File: config.mk
export PLATFORM = asap7
export DESIGN_NAME = pass_tx_flat
export DESIGN_NICKNAME = d
export VERILOG_FILES = /design/src/rtl/pass_tx_if.sv /design/src/rtl/pass_tx.sv /design/src/flat_wrapper.sv
export SDC_FILE = /design/constraint.sdc
export NUM_CORES = 1
export LEC_CHECK = 0
export BUFFER_PORTS_ARGS = -buffer_cell BUFx2_ASAP7_75t_R
export CORE_MARGIN = 0.5
export CORE_UTILIZATION = 27
export CORNER = WC
export CTS_CLUSTER_SIZE = 10
export DETAILED_ROUTE_END_ITERATION = 7
export PLACE_DENSITY_LB_ADDON = 0.2
export SETUP_SLACK_MARGIN = 10.0
export SLEW_MARGIN = 20
export SYNTH_ARGS = -nofsm -noshare
export SYNTH_HDL_FRONTEND = slang
export SYNTH_SLANG_ARGS = --single-unit
File: constraint.sdc
# times in ps, capacitances in fF
create_clock -name clk -period 1660 [get_ports clk]
set_input_delay 332 -clock clk [delete_from_list [all_inputs] [get_ports clk]]
set_output_delay 332 -clock clk [all_outputs]
set_load 1 [all_outputs]
File: src/rtl/pass_tx_if.sv
// Interface pass_tx_if: start/code request side and the serial/status outputs of pass_tx.
// The transmitter uses the slave modport. A driver or board-level wrapper uses the master modport.
`timescale 1ns/1ps
interface pass_tx_if #(
   parameter int CODE_W = 8
);
   logic              start;
   logic [CODE_W-1:0] code;
   logic              out;
   logic              pass_clr;
   logic              busy;
   logic              done;
   logic [7:0]        LED;

   modport master (
      output start, code,
      input  out, pass_clr, busy, done, LED
   );

   modport slave (
      input  start, code,
      output out, pass_clr, busy, done, LED
   );
endinterface

File: src/rtl/pass_tx.sv
// Module pass_tx: serial password transmitter feeding the pass checker.
// A frame is one clear period (pass_clr high, out low), followed by the latched code sent MSB-first.
// Each period lasts BIT_TICKS clocks. LED shows the most recent eight bits that were sent.
// Optional feature: define PASS_TX_PARITY_EN to append one even-parity bit after the code.
`timescale 1ns/1ps
module pass_tx #(
   parameter int CODE_W    = 8,
   parameter int BIT_TICKS = 50_000_000
) (
   input  logic       clk,
   input  logic       reset_local,
   pass_tx_if.slave   bus
);
   localparam int TICK_W = $clog2(BIT_TICKS);
   localparam int IDX_W  = (CODE_W > 1) ? $clog2(CODE_W) : 1;
   localparam logic [TICK_W-1:0] TICK_LAST = TICK_W'(BIT_TICKS - 1);
   localparam logic [TICK_W-1:0] TICK_ONE  = TICK_W'(1);
   localparam logic [IDX_W-1:0]  IDX_MSB   = IDX_W'(CODE_W - 1);
   localparam logic [IDX_W-1:0]  IDX_ONE   = IDX_W'(1);

   typedef enum logic [2:0] {
      S_IDLE = 3'd0,
      S_CLR  = 3'd1,
      S_SEND = 3'd2,
      S_PAR  = 3'd3,
      S_DONE = 3'd4
   } state_t;

`ifdef PASS_TX_PARITY_EN
   // Even parity over the latched code: the transmitted bit makes the total count of ones even.
   function automatic logic even_parity(input logic [CODE_W-1:0] v);
      return ^v;
   endfunction
`endif

   state_t              state_r, state_nxt_s;
   logic [TICK_W-1:0]   tick_r, tick_nxt_s;
   logic [IDX_W-1:0]    idx_r, idx_nxt_s;
   logic [CODE_W-1:0]   code_r, code_nxt_s;
   logic                out_r, out_nxt_s;
   logic                clr_r, clr_nxt_s;
   logic                busy_r, busy_nxt_s;
   logic                done_r, done_nxt_s;
   logic [7:0]          led_r, led_nxt_s;
   logic                tick_end_s;

   assign tick_end_s   = (tick_r == TICK_LAST);
   assign bus.out      = out_r;
   assign bus.pass_clr = clr_r;
   assign bus.busy     = busy_r;
   assign bus.done     = done_r;
   assign bus.LED      = led_r;

   // Next-state and next-output logic. Every output is registered one stage later.
   always_comb begin
      state_nxt_s = state_r;
      tick_nxt_s  = tick_r;
      idx_nxt_s   = idx_r;
      code_nxt_s  = code_r;
      out_nxt_s   = out_r;
      clr_nxt_s   = clr_r;
      busy_nxt_s  = busy_r;
      done_nxt_s  = 1'b0;
      led_nxt_s   = led_r;
      case (state_r)
         // DONE also accepts a new start, so a held start gives back-to-back frames.
         S_IDLE, S_DONE: begin
            if (bus.start) begin
               state_nxt_s = S_CLR;
               code_nxt_s  = bus.code;
               tick_nxt_s  = {TICK_W{1'b0}};
               busy_nxt_s  = 1'b1;
               clr_nxt_s   = 1'b1;
               out_nxt_s   = 1'b0;
               led_nxt_s   = 8'h00;
            end else begin
               state_nxt_s = S_IDLE;
               tick_nxt_s  = {TICK_W{1'b0}};
               busy_nxt_s  = 1'b0;
               clr_nxt_s   = 1'b0;
               out_nxt_s   = 1'b0;
            end
         end
         S_CLR: begin
            if (tick_end_s) begin
               state_nxt_s = S_SEND;
               tick_nxt_s  = {TICK_W{1'b0}};
               idx_nxt_s   = IDX_MSB;
               clr_nxt_s   = 1'b0;
               out_nxt_s   = code_r[CODE_W-1];
            end else begin
               tick_nxt_s  = tick_r + TICK_ONE;
            end
         end
         S_SEND: begin
            if (tick_end_s) begin
               tick_nxt_s = {TICK_W{1'b0}};
               led_nxt_s  = {led_r[6:0], code_r[idx_r]};
               if (idx_r == {IDX_W{1'b0}}) begin
`ifdef PASS_TX_PARITY_EN
                  state_nxt_s = S_PAR;
                  out_nxt_s   = even_parity(code_r);
`else
                  state_nxt_s = S_DONE;
                  out_nxt_s   = 1'b0;
                  done_nxt_s  = 1'b1;
`endif
               end else begin
                  idx_nxt_s = idx_r - IDX_ONE;
                  out_nxt_s = code_r[idx_r - IDX_ONE];
               end
            end else begin
               tick_nxt_s = tick_r + TICK_ONE;
            end
         end
         S_PAR: begin
            if (tick_end_s) begin
               state_nxt_s = S_DONE;
               tick_nxt_s  = {TICK_W{1'b0}};
               led_nxt_s   = {led_r[6:0], out_r};
               out_nxt_s   = 1'b0;
               done_nxt_s  = 1'b1;
            end else begin
               tick_nxt_s  = tick_r + TICK_ONE;
            end
         end
         default: begin
            state_nxt_s = S_IDLE;
            tick_nxt_s  = {TICK_W{1'b0}};
            idx_nxt_s   = {IDX_W{1'b0}};
            out_nxt_s   = 1'b0;
            clr_nxt_s   = 1'b0;
            busy_nxt_s  = 1'b0;
            led_nxt_s   = 8'h00;
         end
      endcase
   end

   // State and output registers. An asynchronous reset aborts any frame in progress.
   always_ff @(posedge clk or negedge reset_local) begin
      if (!reset_local) begin
         state_r <= S_IDLE;
         tick_r  <= {TICK_W{1'b0}};
         idx_r   <= {IDX_W{1'b0}};
         code_r  <= {CODE_W{1'b0}};
         out_r   <= 1'b0;
         clr_r   <= 1'b0;
         busy_r  <= 1'b0;
         done_r  <= 1'b0;
         led_r   <= 8'h00;
      end else begin
         state_r <= state_nxt_s;
         tick_r  <= tick_nxt_s;
         idx_r   <= idx_nxt_s;
         code_r  <= code_nxt_s;
         out_r   <= out_nxt_s;
         clr_r   <= clr_nxt_s;
         busy_r  <= busy_nxt_s;
         done_r  <= done_nxt_s;
         led_r   <= led_nxt_s;
      end
   end
endmodule
File: src/flat_wrapper.sv
// flat-port wrapper written by rule: the top's interface ports become plain ports
module pass_tx_flat 
#(
   parameter int CODE_W    = 8,
   parameter int BIT_TICKS = 50_000_000
)
  (clk, reset_local, bus_start, bus_code, bus_out, bus_pass_clr, bus_busy, bus_done, bus_LED);
  pass_tx_if #(.CODE_W(CODE_W)) bus_i ();
  input  logic clk;
  input  logic reset_local;
  input wire logic [$bits(bus_i.start)-1:0] bus_start;
  input wire logic [$bits(bus_i.code)-1:0] bus_code;
  output wire logic [$bits(bus_i.out)-1:0] bus_out;
  output wire logic [$bits(bus_i.pass_clr)-1:0] bus_pass_clr;
  output wire logic [$bits(bus_i.busy)-1:0] bus_busy;
  output wire logic [$bits(bus_i.done)-1:0] bus_done;
  output wire logic [$bits(bus_i.LED)-1:0] bus_LED;
  assign bus_i.start = bus_start;
  assign bus_i.code = bus_code;
  assign bus_out = bus_i.out;
  assign bus_pass_clr = bus_i.pass_clr;
  assign bus_busy = bus_i.busy;
  assign bus_done = bus_i.done;
  assign bus_LED = bus_i.LED;
  pass_tx #(.CODE_W(CODE_W), .BIT_TICKS(BIT_TICKS)) u_core (.clk(clk), .reset_local(reset_local), .bus(bus_i));
endmodule
Yosys cells after proc, flatten, opt, wreduce, memory -nomap -nowiden
Index checks and enable logic that the tools add are counted.
{ "classes": {"n_lt_le_gt_ge": 2, "n_addsub": 2, "eq_ne": 11, "shift": 0, "mul": 0, "bitwise_logic": 3, "div_mod_pow": 0, "reduce_logical": 12, "mux": 32} }
{ "op_table": {"columns": ["op", "count"], "rows": [
  ["26-bit 2-to-1 mux", 2],
  ["8-bit case mux with 4 select lines", 1],
  ["26-bit by 1-bit adder with 26-bit output, second input constant", 1],
  ["26-bit equality test, second input constant", 1],
  ["8-bit 2-to-1 mux", 3],
  ["3-bit 2-to-1 mux", 7],
  ["3-bit case mux with 4 select lines", 1],
  ["4-bit AND reduction", 3],
  ["1-bit 2-to-1 mux", 11],
  ["3-bit case mux with 3 select lines", 1],
  ["3-bit by 4-bit < comparator with 1-bit output, second input constant", 2],
  ["2-bit by 1-bit inequality test with 1-bit output, second input constant", 4],
  ["1-bit binary-select mux with 3-bit select", 2],
  ["3-bit by 2-bit equality test with 1-bit output, second input constant", 2],
  ["3-bit zero test", 2],
  ["1-bit case mux with 3 select lines", 2],
  ["3-bit OR reduction", 2],
  ["2-bit inequality test, second input constant", 2],
  ["1-bit case mux with 2 select lines", 2],
  ["2-bit AND reduction", 2],
  ["2-bit OR reduction", 2],
  ["3-bit by 1-bit equality test with 1-bit output, second input constant", 1],
  ["3-bit equality test, second input constant", 1],
  ["1-bit inverter", 3],
  ["other kinds (2)", 2]
]} }
{ "totals": {"regBits": 52, "ram_bits": 0, "output_inout_bits": 12, "wordCells": 71, "latchBits": 0, "input_bits": 11, "n_memories": 0, "rom_bits": 0} }

Longest topological paths before layout
Gate-level depths: netlist (run 1).
{ "logic_depth": {"depth_word": 6, "mapped_depth": 8, "mapped_depth_nobuf": 6} }

Worst setup path before layout (run 1)
No wires, ideal clock.
{ "synth_path": {"kind": "register -> register", "startpoint": "reg u_core.tick_r[0]", "endpoint": "reg u_core.tick_r[23]", "synth_period_minus_slack_ps": 548.8, "setup_time_ps": 35.0, "required_time_ps": 1625.0, "arrival_ps": 513.8, "n_path_buf": 1, "path_stages_with_launch": 8, "setup_slack_ps": 1111.2, "path_cell_list": "DFFASRHQNx1 OR4x1 BUFx3 OR3x1 OR5x1 OR4x1 OAI21x1 AND3x2"} }
{ "synth_between": {"elab_chain_cells": 3, "word_cells_on_any_way": 4, "cone_classes": "1 x add/sub; 1 x eq/ne; 2 x mux"} }
{ "synth_rtl": {"columns": ["item", "line", "rtl"], "rows": [
  ["start, declared", "pass_tx.sv:37", "logic [TICK_W-1:0] tick_r, tick_nxt_s;"],
  ["start signal, assigned", "pass_tx.sv:143", "tick_r <= {TICK_W{1'b0}};"],
  ["start signal, assigned", "pass_tx.sv:153", "tick_r <= tick_nxt_s;"],
  ["26-bit by 1-bit adder with 26-bit output / 26-bit equality test (equally long branches)", null, null],
  ["26-bit 2-to-1 mux (*)", "pass_tx.sv:85, pass_tx.sv:96, pass_tx.sv:117", null],
  ["26-bit 2-to-1 mux (*)", null, null],
  ["net u_core.tick_nxt_s[23]", "pass_tx.sv:37", null]
]} }
The timed path passes the listed nets; every way through them passes the cells marked *.
A chain may end at the register's enable or synchronous reset.

Worst setup path after layout (run 1)
Same ends and word-level chain as after synthesis.

==> results of run 1 <==
[sequential cells by signal (all words and copies together) (netlist names), 3 cells and up]
name	cells
u_core.bus.LED	8
u_core.code_r	8
u_core.idx_r	3
u_core.state_r	3
u_core.tick_r	26
[cell type report]
type / instances / area (um^2) / area share, %
inverters: 22 / 0.962 / 2.05
flip-flops and latches: 52 / 19.7 / 42.1
well taps: 90 / 2.62 / 5.60
tie cells: 52 / 2.27 / 4.86
multi-input cells: 189 / 18.5 / 39.6
clock buffers: 7 / 0.787 / 1.68
repair buffers: 25 / 1.88 / 4.01
clock inverters: 1 / 0.0729 / 0.156
[layer usage]
| metal | global-route usage (%) | wire, um | share of wire [%] |
|---|---|---|---|
| M2 | 12.8 | 324 | 46 |
| M3 | 9.77 | 333 | 47 |
| M4 | 1.38 | 29 | 4.1 |
| M5 | 1.63 | 16 | 2.3 |
| M6 | 0 | 0 | 0 |
| M7 | 0 | 0 | 0 |
[stage by stage]
stage	setup slack, ps	hold WS, ps
after floorplan	1111	79.1
after global placement	1064	83.0
after detailed placement	1059	83.5
after CTS	1071	82.8
after global routing	1055	85.0
final	1072	81.1
[cells in the mapped netlist, drive strengths merged]
| master | count | area, um^2 |
|---|---|---|
| AO22 | 1 | 0.131 |
| OR5 | 2 | 0.233 |
| BUF | 12 | 0.889 |
| OA21 | 5 | 0.510 |
| TIEHI | 1 | 0.0437 |
| XNOR2 | 2 | 0.321 |
| NOR2 | 10 | 0.875 |
| AND5 | 1 | 0.117 |
| INV | 22 | 0.962 |
| AOI22 | 1 | 0.146 |
| OR2 | 10 | 0.875 |
| DFFASRHQN | 52 | 19.7 |
| OAI21 | 12 | 1.40 |
| AO221 | 3 | 0.437 |
| OA211 | 5 | 0.583 |
| OR3 | 21 | 1.84 |
| XOR2 | 2 | 0.321 |
| NAND3 | 3 | 0.481 |
| NOR3 | 2 | 0.321 |
| AND2 | 15 | 1.31 |
| NAND2 | 26 | 2.27 |
| AO32 | 1 | 0.117 |
| AO21 | 25 | 2.19 |
| OR4 | 6 | 0.612 |
| AOI21 | 2 | 0.233 |
| OAI22 | 2 | 0.292 |
| AND4 | 7 | 0.714 |
| AND3 | 25 | 2.20 |
[cells by family after synthesis]
logic type / count (synthesis)
xor+xnor: 4
buf+inv: 34
compound gates: 57
simple gates: 128
flops: 52
other cells: 1
[worst max-delay path: stages, from the launching register on]
cell and delay [ps]:
DFFASRHQNx1 122, OR4x1 101, OR3x1 77, OR5x1 105
OR4x1 87, OAI21x1 24, AND3x2 44
[power breakdown]
part           switching, uW  internal (uW)
clock network           9.15           6.91
registers               6.53           27.9
logic                   22.4           21.4
total                   38.1           56.2
[path summary, 6_finish.rpt]
kind	start	to	slack (ps)
max reg2reg	u_core.tick_r[0]$_DFF_PN0_	u_core.tick_r[23]$_DFF_PN0_	1072
max in group asynchronous	reset_local	u_core.tick_r[22]$_DFF_PN0_	1214
min reg2reg	u_core.bus.LED[7]$_DFFE_PN0P_	u_core.bus.LED[7]$_DFFE_PN0P_	81
min in group asynchronous	reset_local	u_core.bus.LED[3]$_DFFE_PN0P_	265
min	u_core.bus.LED[7]$_DFFE_PN0P_	u_core.bus.LED[7]$_DFFE_PN0P_	81
max	u_core.tick_r[0]$_DFF_PN0_	u_core.tick_r[23]$_DFF_PN0_	1072
==> results.md, run 1 <==
- Min Tclk post-route: 588 ps
- TritonCTS Buffers: 5
- Seq cells post-synth: 52
- Starting density of the core: 27.2%
- Status: finished, final reports clean
- Post-synthesis cell type count: 30
- H-tree Lvls: 2
- Syn Std Cell Area: 40.1 um^2
- Final worst-path cycle share: 35.4%
- Largest net degree at the start of global routing: 30
- Nets: 358
- Placed insts: 428
- GRT overflow: 0
- Commonest cells after routing, fill and taps aside: DFFASRHQNx1, TIEHIx1, NAND2x1, AO21x1
- Root Buffer: BUFx4
- Post-CTS resize count: 0
- Drt total wl: 703 um
- Diodes inserted: 0
- CTS tree: done
- Layout Cells excl Fill: 438
- Layout Skew: 7.18 ps
- Xor/xnor share of the synthesized area: 1.60%
- Fmax achieved: 1700 MHz
- Arrival time worst endpoint: 647 ps
- Leakage: 0.423 uW
- WL per Instance: 1.61 um
- Max capacitance violation total: 0
- 1st-pass router iterations: 3
- Area of placed instances: 45.8 um^2
- Crit end category: flop
- Hold_buf cts: 0
- Compound-Gate Fraction of Synth Area: 15.0%
- Slew @ Worst Pin: 198 ps
- Final setup vio count: 0
- Register area share after synthesis: 49.1%
- Layout cell share with drive strength beyond 1: 21.0%
- Warnings from Yosys: 1
- Clk sinks: 52
- Initial DRC Count: 134
- Maximum vdd drop: 0.447 mV
- Vias in the first global route: 2512
- Maximum fanout along the worst path: 8
- Rel. slew slack: 38.0%
- DIE WIDTH: 13.2 um
- Critical path type: flop to flop
- Layout area overhead: 16.7%
- Mapped Cells: 276
- Port Buf Inserts: 22
- Io pins: 23
- DR vias: 2668
- Post CTS Setup Buffer Count: 0
- GRT Resource Usage Total: 5.21%
- Mean Syn Cell Area: 0.145 um^2
- Final Core Density: 31.7%
- RSZ-0062 raised after global routing: no
- Post-DRT Antenna Nets: 0
- Routability-driven placement congestion ratio: 0.501
- Number of fill cells in the layout: 707
- Final setup TNS: 0 ps
- Worst hold path type: flop to flop
- First-pass GRT wire length: 1190 um
- Final hold viol count: 0
- Simple-gate share of the synthesized area: 29.5%
- Clock buffer depth: 2
- Drc violations: 0
- Largest family of logic cells by synthesized area: simple AND/OR/NAND/NOR gates
- Final Max Tran Viols: 0
- Design Area, Final: 46.8 um^2
- Pwr Total: 94.7 uW
- Clock transition at the registers of the reported paths: 44 ps
- Die Y: 13.2 um
- Core Rows: 45
- Adder-Cell Fraction of Synth Area: 0%
- Detailed placement HPWL: 500 um
- Required @ worst endpoint: 1719 ps
- Core ar.: 148 um^2
- R2r worst-path depth: 6
- Hold path cells: 1
- PwrDens: 2020 nW/um^2
- Die area: 174 um^2
- CP startpoint kind: flop
- Worst skew pair latency: 86 ps
- Via/cell ratio: 6.09
No activity file was read; power rests on OpenSTA's default activity.
==> inputs of run 2 (changes only) <==
- clock period: 1660 -> 520 ps (I/O delays scaled with it)
==> run 2 against run 1 <==
  * Design area rose by 3.1%
  * Via count rose by 5.0%
  * Critical path depth did not move
  * Final cell count rose by 4.3%
  * Sequential power rose to 3.0 times the previous value
  * Clock power rose to 3.3 times the previous value
==> results.md, run 2 (synthesis results as in run 1) <==
- CTS tree: done
- Slowest CP cell: DFFASRHQNx1
- Switch Pwr: 123 uW
- Net switching fraction of the power: 39.8%
- Leakage: 0.449 uW
- PwrDens: 6420 nW/um^2
- Rel. slew slack: 54.6%
- Post-route setup slack: 25.9 ps
- Min Tclk post-route: 494 ps
- Maximum fanout along the worst path: 6
- Clock share of power: 17.3%
- Final Max Tran Viols: 0
- Maximum vdd drop: 1.98 mV
- Layout Skew: 6.09 ps
- Arrival time worst endpoint: 553 ps
- Final hold viol count: 0
- Vias in the first global route: 2623
- R2r worst-path depth: 6
- Flop pwr share: 33.6%
- H-tree Lvls: 2
- Crit end category: flop
- Slew @ Worst Pin: 145 ps
- CP startpoint kind: flop
- GR Util M4: 1.47%
- Post-DRT Antenna Nets: 0
- Final worst-path cycle share: 95.0%
- Layout cell share with drive strength beyond 1: 25.1%
- Diodes inserted: 0
- Worst skew pair latency: 86 ps
- TritonCTS Buffers: 5
- Die Y: 13.2 um
- Most used cell along the critical path: OR3x1
- Core Rows: 45
- GR Util M3: 10.4%
- Final setup vio count: 0
- Drc violations: 0
- Via/cell ratio: 6.13
- Starting density of the core: 27.2%
- Worst hold path type: input port to asynchronous set/reset pin
- Internal power: 186 uW
- DIE WIDTH: 13.2 um
- Max capacitance violation total: 0
- M2 Use GR: 13.1%
- Initial DRC Count: 88
- M2 Wirelength: 323 um
- Routed wl M3: 356 um
- Required @ worst endpoint: 579 ps
- Crit-path cells: OR3x1 -> OR3x1 -> OR5x1 -> OR4x1 -> OAI21x1 -> AND3x2
- Largest net degree at the start of global routing: 33
- Area of placed instances: 47.4 um^2
- Final setup TNS: 0 ps
- GRT Resource Usage Total: 5.43%
- DR vias: 2801
- Root Buffer: BUFx4
- Fmax achieved: 2020 MHz
- Critical path type: flop to flop
- Status: finished, final reports clean
- Port Buf Inserts: 22
- Die area: 174 um^2
- Design Area, Final: 48.3 um^2
- Drt total wl: 733 um
- Routability-driven placement congestion ratio: 0.502
- Layout area overhead: 20.3%
- Reg2reg setup slack: 26 ps
- Crit path largest cell delay: 115 ps
- Max reg flops: 26
- Commonest cells after routing, fill and taps aside: DFFASRHQNx1, TIEHIx1, BUFx2, NAND2x1, AO21x1
- Worst R2R Start: u_core.tick_r[4]$_DFF_PN0_
- Dpl ws: 22.8 ps
- Clock buffer depth: 2
- DR WL M4: 37 um
- Logic pwr share: 49.1%
- Reg-to-reg critical path endpoint: u_core.tick_r[23]$_DFF_PN0_
- GRT overflow: 0
- Clk sinks: 52
- Nets: 377
- Largest Register: u_core.tick_r
- WL per Instance: 1.60 um
- First-pass GRT wire length: 1230 um
- Pwr Total: 310 uW
- RSZ-0062 raised after global routing: no
- Clock transition at the registers of the reported paths: 42 ps
- Detailed placement HPWL: 523 um
- Io pins: 23
- 1st-pass router iterations: 2
- GR peak layer: M2
- Core ar.: 148 um^2
-- run 2: worst max path at each step --
stage                                     startpoint                           to  slack [ps]  cells past startpoint
after floorplan           u_core.tick_r[0]$_DFF_PN0_  u_core.tick_r[23]$_DFF_PN0_         -29                      7
after detailed placement  u_core.tick_r[4]$_DFF_PN0_  u_core.tick_r[22]$_DFF_PN0_          23                      6
after global placement    u_core.tick_r[4]$_DFF_PN0_  u_core.tick_r[23]$_DFF_PN0_          25                      6
after CTS                 u_core.tick_r[4]$_DFF_PN0_  u_core.tick_r[22]$_DFF_PN0_          17                      6
after global routing      u_core.tick_r[4]$_DFF_PN0_  u_core.tick_r[22]$_DFF_PN0_          13                      6
final                     u_core.tick_r[4]$_DFF_PN0_  u_core.tick_r[23]$_DFF_PN0_          26                      6
-- run 2: repair_timing --
action                                  in CTS  in global routing
gates resized for setup                      0                  0
setup buffers                                0                  0
endpoints found under the setup margin       0                  4
hold buffers                                 0                  0
-- run 2: critical path: cells and delay by family, from the launching register on --
kind	cells	cell delay [ps]
AND/OR/NAND/NOR	5	331
flip-flops	1	115
AO/OA/AOI/OAI	1	21
-- run 2: metrics by stage --
| step | hold slack (ps) | cells | utilization [%] |
|---|---|---|---|
| after floorplan | 75.8 | 327 | - |
| after global placement | 82.8 | 449 | 32.1 |
| after detailed placement | 84.3 | 449 | 32.1 |
| after CTS | 30.8 | 457 | 32.7 |
| after global routing | 30.0 | 457 | 32.7 |
| final | 31.1 | 457 | 32.7 |
-- run 2: routing by layer --
metal | part of all wire (%) | vias to the layer above
M1 | - | 1080
M2 | 44 | 1599
M3 | 49 | 105
M4 | 5.0 | 17
M5 | 2.2 | 0
M6 | 0 | 0
M7 | 0 | -
-- run 2: layout make-up --
type                            instances  area (um^2)
Inverter                               22        0.962
Fill cell                             769         99.3
Tap cell                               90         2.62
Sequential cell                        52         19.7
Multi-Input combinational cell        189         18.5
Timing Repair Buffer                   44         3.25
Tie cell                               52         2.27
Clock inverter                          1       0.0729
Clock buffer                            7        0.860
-- run 2: power groups by stage --
stage	clock network (uW)	registers (uW)	logic (uW)
CTS	55.3	105	154
detailed placement	0	107	153
global route	58.2	106	163
floorplan	0	104	133
global placement	0	107	152
finish	53.6	104	152
==> inputs of run 3 (changes only) <==
- PLACE_DENSITY_LB_ADDON: 0.2 -> 0.05
==> run 3 against run 2 <==
  * Clock skew fell by 0.32 ps
  * Register-to-register slack better by 9.6 ps
  * Wire length is 6.7% higher
  * Design area is 0.45% higher
  * Die area unchanged
  * Global-route usage grew 0.39 points
  * Maximum frequency grew 2.0%
  * Setup slack improved by 9.6 ps
  * Flip-flop and latch count unchanged
  * Final cell count increased by 0.66%
  * Via count down 0.82%
  * Critical endpoint unchanged
  * Highest routed layer unchanged
==> results.md, run 3 (synthesis results as in run 1) <==
- Diodes inserted: 0
- Most used cell along the critical path: OR4x1
- GR Util M4: 2.02%
- Crit-path cells: OR4x1 -> OR3x1 -> OR5x1 -> OR4x1 -> OAI21x1 -> AND3x2
- Post-CTS resize count: 0
- M2 Wirelength: 371 um
- Routability-driven placement congestion ratio: 0.511
- Largest net degree at the start of global routing: 30
- GR peak layer: M2
- Max capacitance violation total: 0
- M2 Use GR: 14.3%
- Placed insts: 453
- TritonCTS Buffers: 5
- Crit path largest cell delay: 103 ps
- RSZ-0062 raised after global routing: no
- Via/cell ratio: 6.04
- Post CTS Setup Buffer Count: 0
- WL per Instance: 1.70 um
- Initial DRC Count: 61
- Hold_buf cts: 0
- Nets: 381
- R2r worst-path depth: 6
- First-pass GRT wire length: 1270 um
- Starting density of the core: 27.2%
- Worst skew pair latency: 87 ps
- Core Rows: 45
- Max reg flops: 26
- Slowest CP cell: DFFASRHQNx1
- Buf/Inv on CP: 0
- GRT Resource Usage Total: 5.82%
- Vias in the first global route: 2580
- Routed wl M3: 361 um
- DIE WIDTH: 13.2 um
- Maximum vdd drop: 1.62 mV
- Arrival time worst endpoint: 546 ps
- Reg-to-reg critical path endpoint: u_core.tick_r[23]$_DFF_PN0_
- H-tree Lvls: 2
- Layout Skew: 5.76 ps
- CTS tree: done
- Status: finished, final reports clean
- Die area: 174 um^2
- Critical path type: flop to flop
- Die Y: 13.2 um
- Crit-path leading delay family: simple AND/OR/NAND/NOR gates
- Commonest cells after routing, fill and taps aside: DFFASRHQNx1, TIEHIx1, BUFx2, NAND2x1, AO21x1
- Clock buffer depth: 2
- 1st-pass router iterations: 4
- Clk sinks: 52
- Drc violations: 0
- GRT overflow: 0
- Port Buf Inserts: 22
- Fmax achieved: 2060 MHz
- Pwr Total: 310 uW
- Io pins: 23
- Detailed placement HPWL: 569 um
- Slew @ Worst Pin: 169 ps
- Largest Register: u_core.tick_r
- Final hold viol count: 0
- Design Area, Final: 48.5 um^2
- Required @ worst endpoint: 581 ps
- PwrDens: 6400 nW/um^2
- Layout Cells excl Fill: 460
- DR vias: 2778
- Layout area overhead: 20.8%
- Final Max Tran Viols: 0
- Reg2reg setup slack: 35 ps
- Clock transition at the registers of the reported paths: 41 ps
- GR Util M3: 10.7%
- DR WL M4: 36 um
- CP startpoint kind: flop
- Area of placed instances: 47.6 um^2
- Crit end category: flop
- Final setup vio count: 0
- Rel. slew slack: 47.1%
- Root Buffer: BUFx4
- Maximum fanout along the worst path: 6
- Leakage: 0.455 uW
- Min Tclk post-route: 485 ps
- Post-DRT Antenna Nets: 0
- Worst R2R Start: u_core.tick_r[3]$_DFF_PN0_
- Final worst-path cycle share: 93.2%
- Layout cell share with drive strength beyond 1: 25.7%
- Drt total wl: 782 um
- Core ar.: 148 um^2
- Critical Path Source: u_core.tick_r[3]$_DFF_PN0_
- Worst hold path type: input port to asynchronous set/reset pin
[run 3: changes by cell type in the layout (fill, tap and decap cells not counted), sizes merged]
cell	change
INV	-1
BUF	+4
[run 3: how the worst max path moves through the flow]
stage | end | slack (ps) | cells past startpoint
floorplan | u_core.tick_r[23]$_DFF_PN0_ | -29 | 7
CTS | u_core.tick_r[23]$_DFF_PN0_ | 32 | 6
global route | u_core.tick_r[23]$_DFF_PN0_ | 18 | 6
detailed placement | u_core.tick_r[23]$_DFF_PN0_ | 36 | 6
finish | u_core.tick_r[23]$_DFF_PN0_ | 35 | 6
global placement | u_core.tick_r[23]$_DFF_PN0_ | 37 | 6
[run 3: where the power goes]
part,internal [uW],switching [uW]
logic,72.8,79.1
clock network,23.8,29.8
registers,89.1,15.4
total,186,124
[run 3: stage by stage]
step           setup slack, ps  utilization [%]  hold slack (ps)  TNS [ps]
2_1_floorplan            -28.7                -             75.8     -36.1
3_3_place_gp              37.3             32.3             82.3         0
3_5_place_dp              35.6             32.3             83.5         0
4_1_cts                   31.9             32.9             35.8         0
5_1_grt                   18.4             32.9             32.5         0
6_report                  35.5             32.9             36.6         0
[run 3: layer usage]
layer / part of all wire [%] / up-vias
M5: 1.5 / 0
M3: 46 / 84
M4: 4.6 / 12
M6: 0 / 0
M7: 0 / -
M2: 47 / 1595
M1: - / 1087
[run 3: area by class of cell]
cell class | count | area, um^2
Multi-Input combinational cell | 189 | 18.5
Clock buffer | 7 | 0.860
Sequential cell | 52 | 19.7
Timing Repair Buffer | 48 | 3.54
Fill cell | 755 | 99.1
Tap cell | 90 | 2.62
Inverter | 22 | 0.962
Tie cell | 52 | 2.27
